### config.mk
export PLATFORM = ihp-sg13g2
export DESIGN_NAME = display_scan
export DESIGN_NICKNAME = d
export VERILOG_FILES = /design/src/rtl/clock_pkg.sv /design/src/rtl/refresh_prescaler.sv /design/src/rtl/display_scan.sv
export SDC_FILE = /design/constraint.sdc
export NUM_CORES = 1
export LEC_CHECK = 0
export BUFFER_PORTS_ARGS = -buffer_cell sg13g2_buf_2
export CORE_ASPECT_RATIO = 1.75
export CORE_MARGIN = 18
export CORE_UTILIZATION = 55
export CTS_CLUSTER_DIAMETER = 200
export DETAILED_ROUTE_END_ITERATION = 8
export PLACE_DENSITY = 0.86
export SETUP_SLACK_MARGIN = 0.05
export SKIP_LAST_GASP = 1
export SYNTH_ARGS = -nofsm -noshare
export SYNTH_HDL_FRONTEND = slang
export SYNTH_HIERARCHICAL = 1
export SYNTH_SLANG_ARGS = --single-unit
### constraint.sdc
create_clock -name clk -period 4.7 [get_ports clk]
set_clock_uncertainty 0.1 [all_clocks]
set_input_delay 0.94 -clock clk [delete_from_list [all_inputs] [get_ports clk]]
set_output_delay 0.94 -clock clk [all_outputs]
set_load 0.03 [all_outputs]
### src/rtl/clock_pkg.sv
// Shared constants for the clock display path: digit/segment widths, blank
// patterns and the segment bit order {g,f,e,d,c,b,a}.
package clock_pkg;

   localparam int SEG_W    = 7;
   localparam int N_DIGITS = 4;

   localparam logic [SEG_W-1:0]    SEG_BLANK = 7'h7F;
   localparam logic [N_DIGITS-1:0] AN_OFF    = 4'b1111;

   typedef enum logic [2:0] {
      SEG_A = 3'd0,
      SEG_B = 3'd1,
      SEG_C = 3'd2,
      SEG_D = 3'd3,
      SEG_E = 3'd4,
      SEG_F = 3'd5,
      SEG_G = 3'd6
   } seg_bit_e;

   typedef logic [SEG_W-1:0] seg_t;
   typedef logic [1:0]       digit_idx_t;

   // Active-low one-hot digit enable for the given digit index.
   function automatic logic [N_DIGITS-1:0] an_select(input digit_idx_t idx);
      an_select = ~(4'b0001 << idx);
   endfunction

endpackage

### src/rtl/refresh_prescaler.sv
// Slot prescaler for display_scan: owns the in-slot counter and the digit
// index, and decodes the slot/frame wrap and blank-phase strobes.
module refresh_prescaler
   import clock_pkg::*;
#(
   parameter int DIV_REFRESH  = 12500,
   parameter int BLANK_CYCLES = 500
) (
   input  logic       clk,
   input  logic       reset,
   output digit_idx_t idx_o,
   output logic       slot_wrap_o,
   output logic       frame_wrap_o,
   output logic       in_blank_o
);

   localparam int CNT_W = (DIV_REFRESH > 1) ? $clog2(DIV_REFRESH) : 1;
   localparam logic [CNT_W-1:0] CNT_LAST  = CNT_W'(DIV_REFRESH - 1);
   localparam logic [CNT_W-1:0] BLANK_END = CNT_W'(BLANK_CYCLES);

   logic [CNT_W-1:0] cnt_q, cnt_d;
   digit_idx_t       idx_q, idx_d;

   always_comb begin
      cnt_d = cnt_q;
      idx_d = idx_q;
      if (cnt_q == CNT_LAST) begin
         cnt_d = '0;
         idx_d = idx_q + 2'd1;
      end else begin
         cnt_d = cnt_q + CNT_W'(1);
         idx_d = idx_q;
      end
   end

   always_ff @(posedge clk) begin
      if (reset) begin
         cnt_q <= '0;
         idx_q <= 2'd0;
      end else begin
         cnt_q <= cnt_d;
         idx_q <= idx_d;
      end
   end

   assign idx_o        = idx_q;
   assign slot_wrap_o  = (cnt_q == CNT_LAST);
   assign frame_wrap_o = (cnt_q == '0) && (idx_q == 2'd0);
   assign in_blank_o   = (cnt_q < BLANK_END);

endmodule

### src/rtl/display_scan.sv
// Four-digit time-multiplexed seven-segment driver with per-slot blanking and
// once-per-frame snapshots. Define DISPLAY_SCAN_BLINK_EN to build digit blink.
module display_scan
   import clock_pkg::*;
#(
   parameter int DIV_REFRESH  = 12500,
   parameter int BLANK_CYCLES = 500,
   parameter int BLINK_FRAMES = 60
) (
   input  logic                clk,
   input  logic                reset,
   input  logic [SEG_W-1:0]    display3,
   input  logic [SEG_W-1:0]    display2,
   input  logic [SEG_W-1:0]    display1,
   input  logic [SEG_W-1:0]    display0,
   input  logic [N_DIGITS-1:0] blink_mask,
   output logic [SEG_W-1:0]    seg,
   output logic [N_DIGITS-1:0] an,
   output logic                frame_start
);

   digit_idx_t          idx_s;
   logic                slot_wrap_s, frame_wrap_s, in_blank_s, dark_s;
   seg_t                shadow_q [N_DIGITS];
   seg_t                seg_d, seg_q;
   logic [N_DIGITS-1:0] an_d, an_q;
   logic                frame_start_q;

   refresh_prescaler #(
      .DIV_REFRESH (DIV_REFRESH),
      .BLANK_CYCLES(BLANK_CYCLES)
   ) u_prescaler (
      .clk         (clk),
      .reset       (reset),
      .idx_o       (idx_s),
      .slot_wrap_o (slot_wrap_s),
      .frame_wrap_o(frame_wrap_s),
      .in_blank_o  (in_blank_s)
   );

   // Frame snapshot: digits only ever display these copies, so no tearing.
   always_ff @(posedge clk) begin
      if (reset) begin
         for (int i = 0; i < N_DIGITS; i++) shadow_q[i] <= SEG_BLANK;
      end else if (frame_wrap_s) begin
         shadow_q[0] <= display0;
         shadow_q[1] <= display1;
         shadow_q[2] <= display2;
         shadow_q[3] <= display3;
      end
   end

`ifdef DISPLAY_SCAN_BLINK_EN
   localparam int FR_W = $clog2(BLINK_FRAMES + 1);

   logic [FR_W-1:0]     frame_cnt_q;
   logic                blink_phase_q;
   logic [N_DIGITS-1:0] mask_q;
   logic                frame_end_s;

   assign frame_end_s = slot_wrap_s && (idx_s == 2'd3);

   // Blink phase flips as each run of BLINK_FRAMES frames completes.
   always_ff @(posedge clk) begin
      if (reset) begin
         frame_cnt_q   <= '0;
         blink_phase_q <= 1'b0;
         mask_q        <= '0;
      end else begin
         if (frame_wrap_s) mask_q <= blink_mask;
         if (frame_end_s) begin
            if (frame_cnt_q == FR_W'(BLINK_FRAMES - 1)) begin
               frame_cnt_q   <= '0;
               blink_phase_q <= ~blink_phase_q;
            end else begin
               frame_cnt_q <= frame_cnt_q + FR_W'(1);
            end
         end
      end
   end

   assign dark_s = blink_phase_q & mask_q[idx_s];
`else
   logic unused_blink_s;
   assign unused_blink_s = ^{blink_mask, slot_wrap_s};
   assign dark_s         = 1'b0;
`endif

   always_comb begin
      seg_d = SEG_BLANK;
      an_d  = AN_OFF;
      if (in_blank_s || dark_s) begin
         seg_d = SEG_BLANK;
         an_d  = AN_OFF;
      end else begin
         seg_d = shadow_q[idx_s];
         an_d  = an_select(idx_s);
      end
   end

   always_ff @(posedge clk) begin
      if (reset) begin
         seg_q         <= SEG_BLANK;
         an_q          <= AN_OFF;
         frame_start_q <= 1'b0;
      end else begin
         seg_q         <= seg_d;
         an_q          <= an_d;
         frame_start_q <= frame_wrap_s;
      end
   end

   assign seg         = seg_q;
   assign an          = an_q;
   assign frame_start = frame_start_q;

endmodule

==> flow_metrics.py, run 1 <==
metrics = {
    "cts": {
        "clk_root_buffer_cell": "sg13g2_buf_4",
        "cts_post_setup_buffers_inserted": 0,
        "max-clock-path-buffers": 2,
        "cts_sinks": 56,
        "tritoncts": "built",
        "clk_latency_ps": 230,
        "cts-buffers-inserted": 9,
        "cts-resized-gates": 0,
        "cts_hold_buf": 0,
        "worst_setup_hold_path_clk_slew_ps": 50,
        "h-tree-depth": 3,
    },
    "final_layout": {
        "final_core_utilization": 0.663,
        "commonest_non_fill_non_tap_cells_in_the_layout": "sg13g2_dfrbpq_1 (56), sg13g2_tiehi (56), sg13g2_buf_2 (41), sg13g2_mux2_1 (29), sg13g2_or2_1 (29)",
        "post_route_cells_drive_above_1_share": 0.163,
        "num_antenna_cells": 0,
        "area.growth.synth_to_final_pct": 16.3,
        "fin_nets": 379,
    },
    "die": {
        "floorplan.initialDensity": 0.570,
        "fp.dieArea_um2": 17200,
        "die_y_um": 160,
        "pin_count": 46,
        "n_tap_cell": 0,
        "floorplan.core_area_um2": 8530,
        "number_of_rows_in_the_core_area": 32,
        "die_x_um": 107,
    },
    "routing": {
        "initialDrtViolationCount": 98,
        "detail_route.wirelength_um": 7280,
        "routed_wire_length_per_instance_um": 21.2,
        "vias_per_cell": 5.21,
        "drc": 0,
        "drt_first_pass_iters": 4,
        "routed-via-count": 1788,
        "route.antenna.remaining_nets": 0,
    },
    "power_and_ir_drop": {
        "total_power_uw": 890,
        "power_density_over_cell_area_nw_per_um2": 157,
        "peak_supply_drop_mv": 1.24,
        "leakagePower_uw": 0.205,
    },
    "yosys": {
        "netlist_top_cells_area": "sg13g2_dfrbpq_1 (56%), sg13g2_mux2_1 (11%), sg13g2_or2_1 (5.4%)",
        "ys_types": 30,
        "mappedNetlistArea_um2": 4860,
        "ys_seq_elements": 56,
        "share_of_synthesized_area_occupied_by_flip_flops_and_latches": 0.564,
        "syn_inst": 234,
        "netlist.area_leader.share": 0.564,
        "synth_top_area_cell": "sg13g2_dfrbpq_1",
        "warnings_synthesis": 4,
        "avgSynthCellArea_um2": 20.8,
    },
    "critical_path": {
        "setup.reg_to_reg.worst_slack_ps": 2660,
        "arrival_ps": 2050,
        "cells_traversed_along_the_worst_timing_path": "nor4_1 > nand4_1 > nor4_1 > buf_1 > buf_1 > buf_1 > mux2_1 > or2_1",
        "crit_path_start_kind": "register",
        "worst_path_largest_cell_delay_ps": 260,
        "crit_end": "shadow_q[0][2]",
        "r2r-end": "shadow_q[0][2]",
        "worst-setup-path-type": "reg -> reg",
        "critPathLaunch": "u_prescaler/idx_o[1]",
        "critical_path.max_fanout": 8,
        "worst_path_max_delay_cell": "sg13g2_buf_1",
        "critical_path.endpoint_type": "register",
        "timing.critical_path.mode_cell": "sg13g2_buf_1",
        "rr_worst_depth": 8,
        "r2r_start": "u_prescaler/idx_o[1]",
        "worst-endpoint-required_ps": 4710,
    },
    "sta": {
        "finalWorstPathRequiredPeriod_ps": 2040,
        "tightest_slew_ps": 226,
        "finalSetupTns_ps": 0,
        "worst_slew_margin_rel": 0.910,
        "hold_viol": 0,
        "drv_fanout": 0,
        "ratio_of_final_minimum_period_to_clock_period": 0.434,
        "fmaxAchievable_ghz": 0.490,
        "unrepaired_setup_endpoints_after_global_routing": "false",
        "drv_slew": 0,
        "setup_viol": 0,
        "final_worst_setup_slack_ps": 2660,
    },
    "grt": {
        "grt_first_pass_wirelength_um": 12000,
        "maximum_number_of_pins_on_one_net_before_global_route_repair": 9,
        "grt_overflow_total": 0,
        "antenna_found_initial": 0,
        "global_route.usage.total": 0.0655,
        "grt_pass1_vias": 1867,
    },
    "run_status": {
        "run_status": "finished, final reports clean",
    },
    "placement": {
        "pre_cts_ws_ps": 2680,
        "detailedPlacementHpwl_um": 5710,
        "io_buffer_count": 41,
        "place_congestion": 0.495,
    },
    "flow_run": {
        "max-cap-violations": 0,
    },
    "worst_hold_path": {
        "worstHoldPathType": "reg -> reg",
    },
}
-- metal layers --
layer | share of wire | wire (µm) | track usage
Metal2 | 0.62 | 4490 | 0.187
Metal3 | 0.35 | 2530 | 0.0844
Metal4 | 0.036 | 262 | 0
Metal5 | 0 | 0 | 0
-- where the power goes --
part           internal (µW)  switching (µW)
combinational           49.8            31.7
sequential               637            10.1
clock                   70.6            90.7
-- synth_stat cells, drive strengths merged --
cell / instances
a21oi: 1
a22oi: 7
and2: 2
and3: 2
and4: 5
buf: 14
dfrbpq: 56
inv: 1
mux2: 29
nand2: 5
nand2b: 16
nand3: 5
nand4: 6
nor2: 16
nor2b: 2
nor3: 3
nor4: 3
o21ai: 15
or2: 30
or3: 1
tiehi: 2
xnor2: 3
xor2: 10
-- kinds of logic after synthesis --
group                     Yosys count  share of synthesized area
buffers and inverters              15                     0.0507
muxes                              29                      0.108
xor gates and xnor gates           13                     0.0388
and+or+nand+nor                    96                      0.190
AOI/OAI and AO/OA                  23                     0.0455
other                               2                    0.00298
DFF                                56                      0.564
-- state kept, by name (all words and copies together) (netlist names) --
signal	count
an	4
frame_start	1
seg	7
shadow_q	28
u_prescaler/cnt_q	14
u_prescaler/idx_o	2
-- critical path: cells and delay by family, from the launching register on --
family,cells,cell delay (ps)
buf+inv,3,760
simple gates,4,620
flops,1,240
mux,1,220
-- per-stage QoR --
step           area [µm²]  cells  hold WS [ps]
4_1_cts              5660    343           256
6_report             5660    343           252
2_1_floorplan        5260    288           197
5_1_grt              5660    343           276
3_3_place_gp         5520    334           236
3_5_place_dp         5520    334           237
-- area by class of cell --
class	instances	area [µm²]
tie	56	406
clock buffer	9	131
fill	433	2880
inverter	1	5.44
timing repair buffer	60	510
multi-input combinational	161	1860
sequential	56	2740
-- worst min-delay path by stage --
| stage | startpoint | to | slack (ps) | cells past startpoint |
|---|---|---|---|---|
| floorplan | u_prescaler/cnt_q[0] | u_prescaler/cnt_q[0] | 200 | 1 |
| global placement | u_prescaler/cnt_q[13] | u_prescaler/cnt_q[13] | 240 | 2 |
| detailed placement | u_prescaler/cnt_q[13] | u_prescaler/cnt_q[13] | 240 | 2 |
| CTS | shadow_q[1][1] | seg[1] | 260 | 2 |
| global route | shadow_q[1][1] | seg[1] | 280 | 2 |
| finish | shadow_q[1][1] | seg[1] | 250 | 2 |
(Power assumes the default switching activity.)
==> run 2, diff against run 1 <==
==> constraint.sdc (replaced) <==
create_clock -name clk -period 1.9 [get_ports clk]
set_clock_uncertainty 0.1 [all_clocks]
set_input_delay 0.38 -clock clk [delete_from_list [all_inputs] [get_ports clk]]
set_output_delay 0.38 -clock clk [all_outputs]
set_load 0.03 [all_outputs]
==> flow_metrics.py, run 2 (synthesis gave the netlist of run 1 again) <==
metrics = {
    "routing": {
        "detail_route.wirelength_um": 7490,
        "metal3RoutedLength_um": 2500,
        "metal2_length_um": 4650,
        "route.antenna.remaining_nets": 0,
        "vias_per_cell": 5.15,
        "drt_first_pass_iters": 4,
        "drc": 0,
        "metal4RoutedLength_um": 331,
        "routed-via-count": 1777,
        "initialDrtViolationCount": 100,
        "routed_wire_length_per_instance_um": 21.7,
    },
    "die": {
        "fp.dieArea_um2": 17200,
        "number_of_rows_in_the_core_area": 32,
        "die_y_um": 160,
        "n_tap_cell": 0,
        "floorplan.initialDensity": 0.570,
        "floorplan.core_area_um2": 8530,
        "pin_count": 46,
        "die_x_um": 107,
    },
    "cts": {
        "max-clock-path-buffers": 2,
        "cts_sinks": 56,
        "clk_latency_ps": 230,
        "cts-resized-gates": 0,
        "tritoncts": "built",
        "cts_hold_buf": 0,
        "clk_root_buffer_cell": "sg13g2_buf_4",
        "worst_setup_hold_path_clk_slew_ps": 50,
        "h-tree-depth": 3,
        "cts-buffers-inserted": 9,
        "cts_post_setup_buffers_inserted": 0,
    },
    "sta": {
        "unrepaired_setup_endpoints_after_global_routing": "false",
        "fin_worst_hold_slack_ps": 256,
        "final_worst_setup_slack_ps": 278,
        "worst_slew_margin_rel": 0.913,
        "setup_viol": 0,
        "finalWorstPathRequiredPeriod_ps": 1620,
        "hold_viol": 0,
        "tightest_slew_ps": 219,
        "drv_fanout": 0,
        "finalSetupTns_ps": 0,
        "drv_slew": 0,
        "ratio_of_final_minimum_period_to_clock_period": 0.853,
        "fmaxAchievable_ghz": 0.617,
    },
    "grt": {
        "antenna_found_initial": 0,
        "global_route.usage.total": 0.0672,
        "grt_overflow_total": 0,
        "grt_first_pass_wirelength_um": 12300,
        "maximum_number_of_pins_on_one_net_before_global_route_repair": 9,
        "grt_pass1_vias": 1939,
    },
    "run_status": {
        "run_status": "finished, final reports clean",
    },
    "flow_run": {
        "max-cap-violations": 0,
    },
    "power_and_ir_drop": {
        "leakagePower_uw": 0.208,
        "power_density_over_cell_area_nw_per_um2": 388,
        "peak_supply_drop_mv": 3.30,
        "total_power_uw": 2200,
    },
    "final_layout": {
        "fin_nets": 381,
        "register_with_the_most_flip_flops": "shadow_q",
        "num_antenna_cells": 0,
        "area.growth.synth_to_final_pct": 16.6,
        "largest_register_ff_count": 28,
        "commonest_non_fill_non_tap_cells_in_the_layout": "sg13g2_dfrbpq_1 (56), sg13g2_tiehi (56), sg13g2_buf_2 (42), sg13g2_mux2_1 (29), sg13g2_or2_1 (29)",
        "final_core_utilization": 0.665,
        "post_route_cells_drive_above_1_share": 0.165,
    },
    "worst_hold_path": {
        "worstHoldPathType": "reg -> reg",
    },
    "critical_path": {
        "critical_path.endpoint_type": "register",
        "critical_path.max_fanout": 8,
        "crit_path_start_kind": "register",
        "worst-endpoint-required_ps": 1920,
        "arrival_ps": 1640,
        "worst-setup-path-type": "reg -> reg",
    },
    "placement": {
        "io_buffer_count": 41,
        "pre_cts_ws_ps": 280,
        "detailedPlacementHpwl_um": 6020,
        "place_congestion": 0.491,
    },
}
==> run 2: cell types whose count changed in the layout (fill, tap and decap cells not counted) <==
cell / change
sg13g2_buf_1: +1
sg13g2_buf_2: +1
==> run 2: path summary, 6_finish.rpt <==
kind	depth (start not counted)	slack, ps	from	endpoint
setup / recovery	7	280	u_prescaler/idx_o[1]	shadow_q[1][2]
setup reg to reg	7	280	u_prescaler/idx_o[1]	shadow_q[1][2]
hold reg to reg	2	260	shadow_q[1][4]	seg[4]
hold / removal	2	260	shadow_q[1][4]	seg[4]
==> run 2: layer usage <==
metal   vias to the layer above  GRT usage  share of wire
Metal5                        -          0              0
Metal4                        0    0.00514          0.044
Metal3                       36     0.0820           0.33
Metal2                      725      0.192           0.62
Metal1                     1016          -              -
==> run 2: layout make-up <==
| cell class | count | area, µm² |
|---|---|---|
| sequential | 56 | 2740 |
| tie | 56 | 406 |
| clock buffer | 9 | 131 |
| inverter | 1 | 5.44 |
| fill | 418 | 2860 |
| timing repair buffer | 62 | 526 |
| multi-input combinational | 161 | 1860 |
==> run 2: report_power, final <==
part | internal, µW | switching [µW] | total (µW)
Clock | 174 | 223 | 397
Sequential | 1580 | 24.4 | 1600
Combinational | 125 | 78.7 | 204
==> run 2: critical path, stage by stage, from the launching register on <==
cell and delay [ps]:
sg13g2_dfrbpq_1 240, sg13g2_nor4_1 180, sg13g2_nand4_1 140, sg13g2_nor4_1 130
sg13g2_buf_2 170, sg13g2_buf_1 230, sg13g2_mux2_1 210, sg13g2_or2_1 100
==> run 2: metrics by stage <==
stage	instance area, µm²	std cells
2_1_floorplan	5260	288
3_3_place_gp	5540	336
3_5_place_dp	5540	336
4_1_cts	5670	345
5_1_grt	5670	345
6_report	5670	345
==> run 3, diff against run 2 <==
--- a/config.mk
+++ b/config.mk
@@ -5,9 +5,9 @@
 export SDC_FILE = /design/constraint.sdc
 export NUM_CORES = 1
 export LEC_CHECK = 0
+export ABC_CLOCK_PERIOD_IN_PS = 1900
 export BUFFER_PORTS_ARGS = -buffer_cell sg13g2_buf_2
 export CORE_ASPECT_RATIO = 1.75
-export CORE_MARGIN = 18
 export CORE_UTILIZATION = 55
 export CTS_CLUSTER_DIAMETER = 200
 export DETAILED_ROUTE_END_ITERATION = 8
==> constraint.sdc (replaced) <==
create_clock -name clk -period 1.9 [get_ports clk]
set_clock_uncertainty 0.1 [all_clocks]
set_input_delay 0.38 -clock clk [delete_from_list [all_inputs] [get_ports clk]]
set_output_delay 0.38 -clock clk [all_outputs]
set_load 0.02 [all_outputs]
==> flow_metrics.py, run 3 (synthesis gave the netlist of run 1 again) <==
metrics = {
    "run_status": {
        "run_status": "finished, final reports clean",
    },
    "final_layout": {
        "register_with_the_most_flip_flops": "shadow_q",
        "final_core_utilization": 0.665,
        "multiInputGateArea_um2": 1860,
        "post_route_cells_drive_above_1_share": 0.168,
        "post_route_insts_no_fill": 345,
        "largest_register_ff_count": 28,
        "area.growth.synth_to_final_pct": 16.6,
        "commonest_non_fill_non_tap_cells_in_the_layout": "sg13g2_dfrbpq_1 (56), sg13g2_tiehi (56), sg13g2_buf_2 (43), sg13g2_mux2_1 (29), sg13g2_or2_1 (29)",
        "num-fill-cells": 415,
        "fin_nets": 381,
        "num_antenna_cells": 0,
        "seqCellArea_um2": 2740,
    },
    "power_and_ir_drop": {
        "share_seq_of_total_power": 0.725,
        "peak_supply_drop_mv": 2.91,
        "share_clk_of_total_power": 0.182,
        "leakagePower_uw": 0.211,
        "power.switching_fraction": 0.150,
        "net_switching_power_of_the_design_uw": 330,
        "power_density_over_cell_area_nw_per_um2": 389,
        "total_internal_power_uw": 1880,
        "power.combinational.fraction": 0.093,
    },
    "sta": {
        "setup_viol": 0,
        "drv_fanout": 0,
        "worst_slew_margin_rel": 0.921,
        "drv_slew": 0,
        "tightest_slew_ps": 198,
        "hold_viol": 0,
        "finalSetupTns_ps": 0,
        "unrepaired_setup_endpoints_after_global_routing": "false",
        "fmaxAchievable_ghz": 0.615,
        "final_worst_setup_slack_ps": 274,
        "ratio_of_final_minimum_period_to_clock_period": 0.856,
        "finalWorstPathRequiredPeriod_ps": 1630,
    },
    "routing": {
        "drc": 0,
        "detail_route.wirelength_um": 7540,
        "initialDrtViolationCount": 178,
        "vias_per_cell": 5.27,
        "route.antenna.remaining_nets": 0,
        "routed_wire_length_per_instance_um": 21.8,
        "routed-via-count": 1817,
        "drt_first_pass_iters": 4,
    },
    "cts": {
        "h-tree-depth": 3,
        "cts_hold_buf": 0,
        "cts_sinks": 56,
        "cts-resized-gates": 0,
        "clk_latency_ps": 230,
        "max-clock-path-buffers": 2,
        "cts_post_setup_buffers_inserted": 0,
        "cts-buffers-inserted": 9,
        "worst_setup_hold_path_clk_slew_ps": 50,
        "tritoncts": "built",
        "clk_root_buffer_cell": "sg13g2_buf_4",
    },
    "placement": {
        "numPlacedInstances": 336,
        "io_buffer_count": 41,
        "place_congestion": 0.476,
        "pre_cts_ws_ps": 301,
        "detailedPlacementHpwl_um": 6080,
    },
    "grt": {
        "global_route.usage.total": 0.0663,
        "grt_overflow_total": 0,
        "grt.metal2_usage": 0.197,
        "grt.metal3_usage": 0.0799,
        "grt_pass1_vias": 1823,
        "grt_first_pass_wirelength_um": 12100,
        "globalRoutemetal4Util": 0.000275,
        "grt.busiest_layer": "Metal2",
        "maximum_number_of_pins_on_one_net_before_global_route_repair": 9,
        "antenna_found_initial": 0,
    },
    "flow_run": {
        "max-cap-violations": 0,
    },
    "die": {
        "fp.dieArea_um2": 16900,
        "floorplan.initialDensity": 0.570,
        "pin_count": 46,
        "floorplan.core_area_um2": 8530,
        "n_tap_cell": 0,
        "die_x_um": 106,
        "number_of_rows_in_the_core_area": 32,
        "die_y_um": 159,
    },
    "critical_path": {
        "setup.reg_to_reg.worst_slack_ps": 270,
        "critical-path-top-delay-family": "simple AND/OR/NAND/NOR gates",
        "worst-endpoint-required_ps": 1920,
        "crit_path_start_kind": "register",
        "r2r-end": "shadow_q[2][5]",
        "path_depth": 7,
        "worst-path-buf-inv": 2,
        "critical_path.max_fanout": 8,
        "timing.critical_path.mode_cell": "sg13g2_nor4_1",
        "r2r_start": "u_prescaler/idx_o[0]",
        "worst-setup-path-type": "reg -> reg",
        "critical_path.endpoint_type": "register",
        "arrival_ps": 1640,
        "worst_path_largest_cell_delay_ps": 230,
        "critPathLaunch": "u_prescaler/idx_o[0]",
        "worst_path_max_delay_cell": "sg13g2_dfrbpq_1",
        "cells_traversed_along_the_worst_timing_path": "nor4_1 > nand4_1 > nor4_1 > buf_2 > buf_1 > mux2_1 > or2_1",
        "rr_worst_depth": 7,
        "crit_end": "shadow_q[2][5]",
    },
    "worst_hold_path": {
        "worstHoldPathType": "in -> reg",
    },
}
-- run 3: cell count changes in the layout (fill, tap and decap cells not counted) --
cell          previous run  this run
sg13g2_buf_2            42        43
sg13g2_buf_1            20        19
-- run 3: worst min path at each step --
stage | slack (ps) | cells past startpoint | start | end
after floorplan | 200 | 1 | u_prescaler/cnt_q[0] | u_prescaler/cnt_q[0]
after global placement | 230 | 1 | u_prescaler/cnt_q[0] | u_prescaler/cnt_q[0]
after detailed placement | 250 | 2 | shadow_q[1][1] | seg[1]
after CTS | 220 | 2 | reset | u_prescaler/idx_o[0]
after global routing | 200 | 2 | reset | u_prescaler/idx_o[0]
final | 230 | 2 | reset | u_prescaler/idx_o[0]
-- run 3: power groups by stage --
stage	Sequential, µW	Clock (µW)	Combinational, µW
6_report	1600	402	204
5_1_grt	1600	464	222
4_1_cts	1600	418	202
3_5_place_dp	1620	0	201
3_3_place_gp	1620	0	196
2_1_floorplan	1610	0	185
-- run 3: layout make-up --
cell class / count / share of cell area
sequential: 56 / 0.484
inverter: 1 / 0.000959
tie: 56 / 0.0716
multi-input combinational: 161 / 0.328
timing repair buffer: 62 / 0.0931
clock buffer: 9 / 0.0230
-- run 3: metrics by stage --
step / hold WS (ps) / power, µW / area [µm²]
floorplan: 197 / 1800 / 5260
global placement: 230 / 1810 / 5540
detailed placement: 252 / 1820 / 5540
CTS: 217 / 2220 / 5670
global route: 202 / 2290 / 5670
finish: 234 / 2210 / 5670
-- run 3: per-layer routing --
metal / vias up / wire [µm]
Metal5: - / 12
Metal4: 3 / 216
Metal3: 45 / 2540
Metal2: 754 / 4770
Metal1: 1015 / -
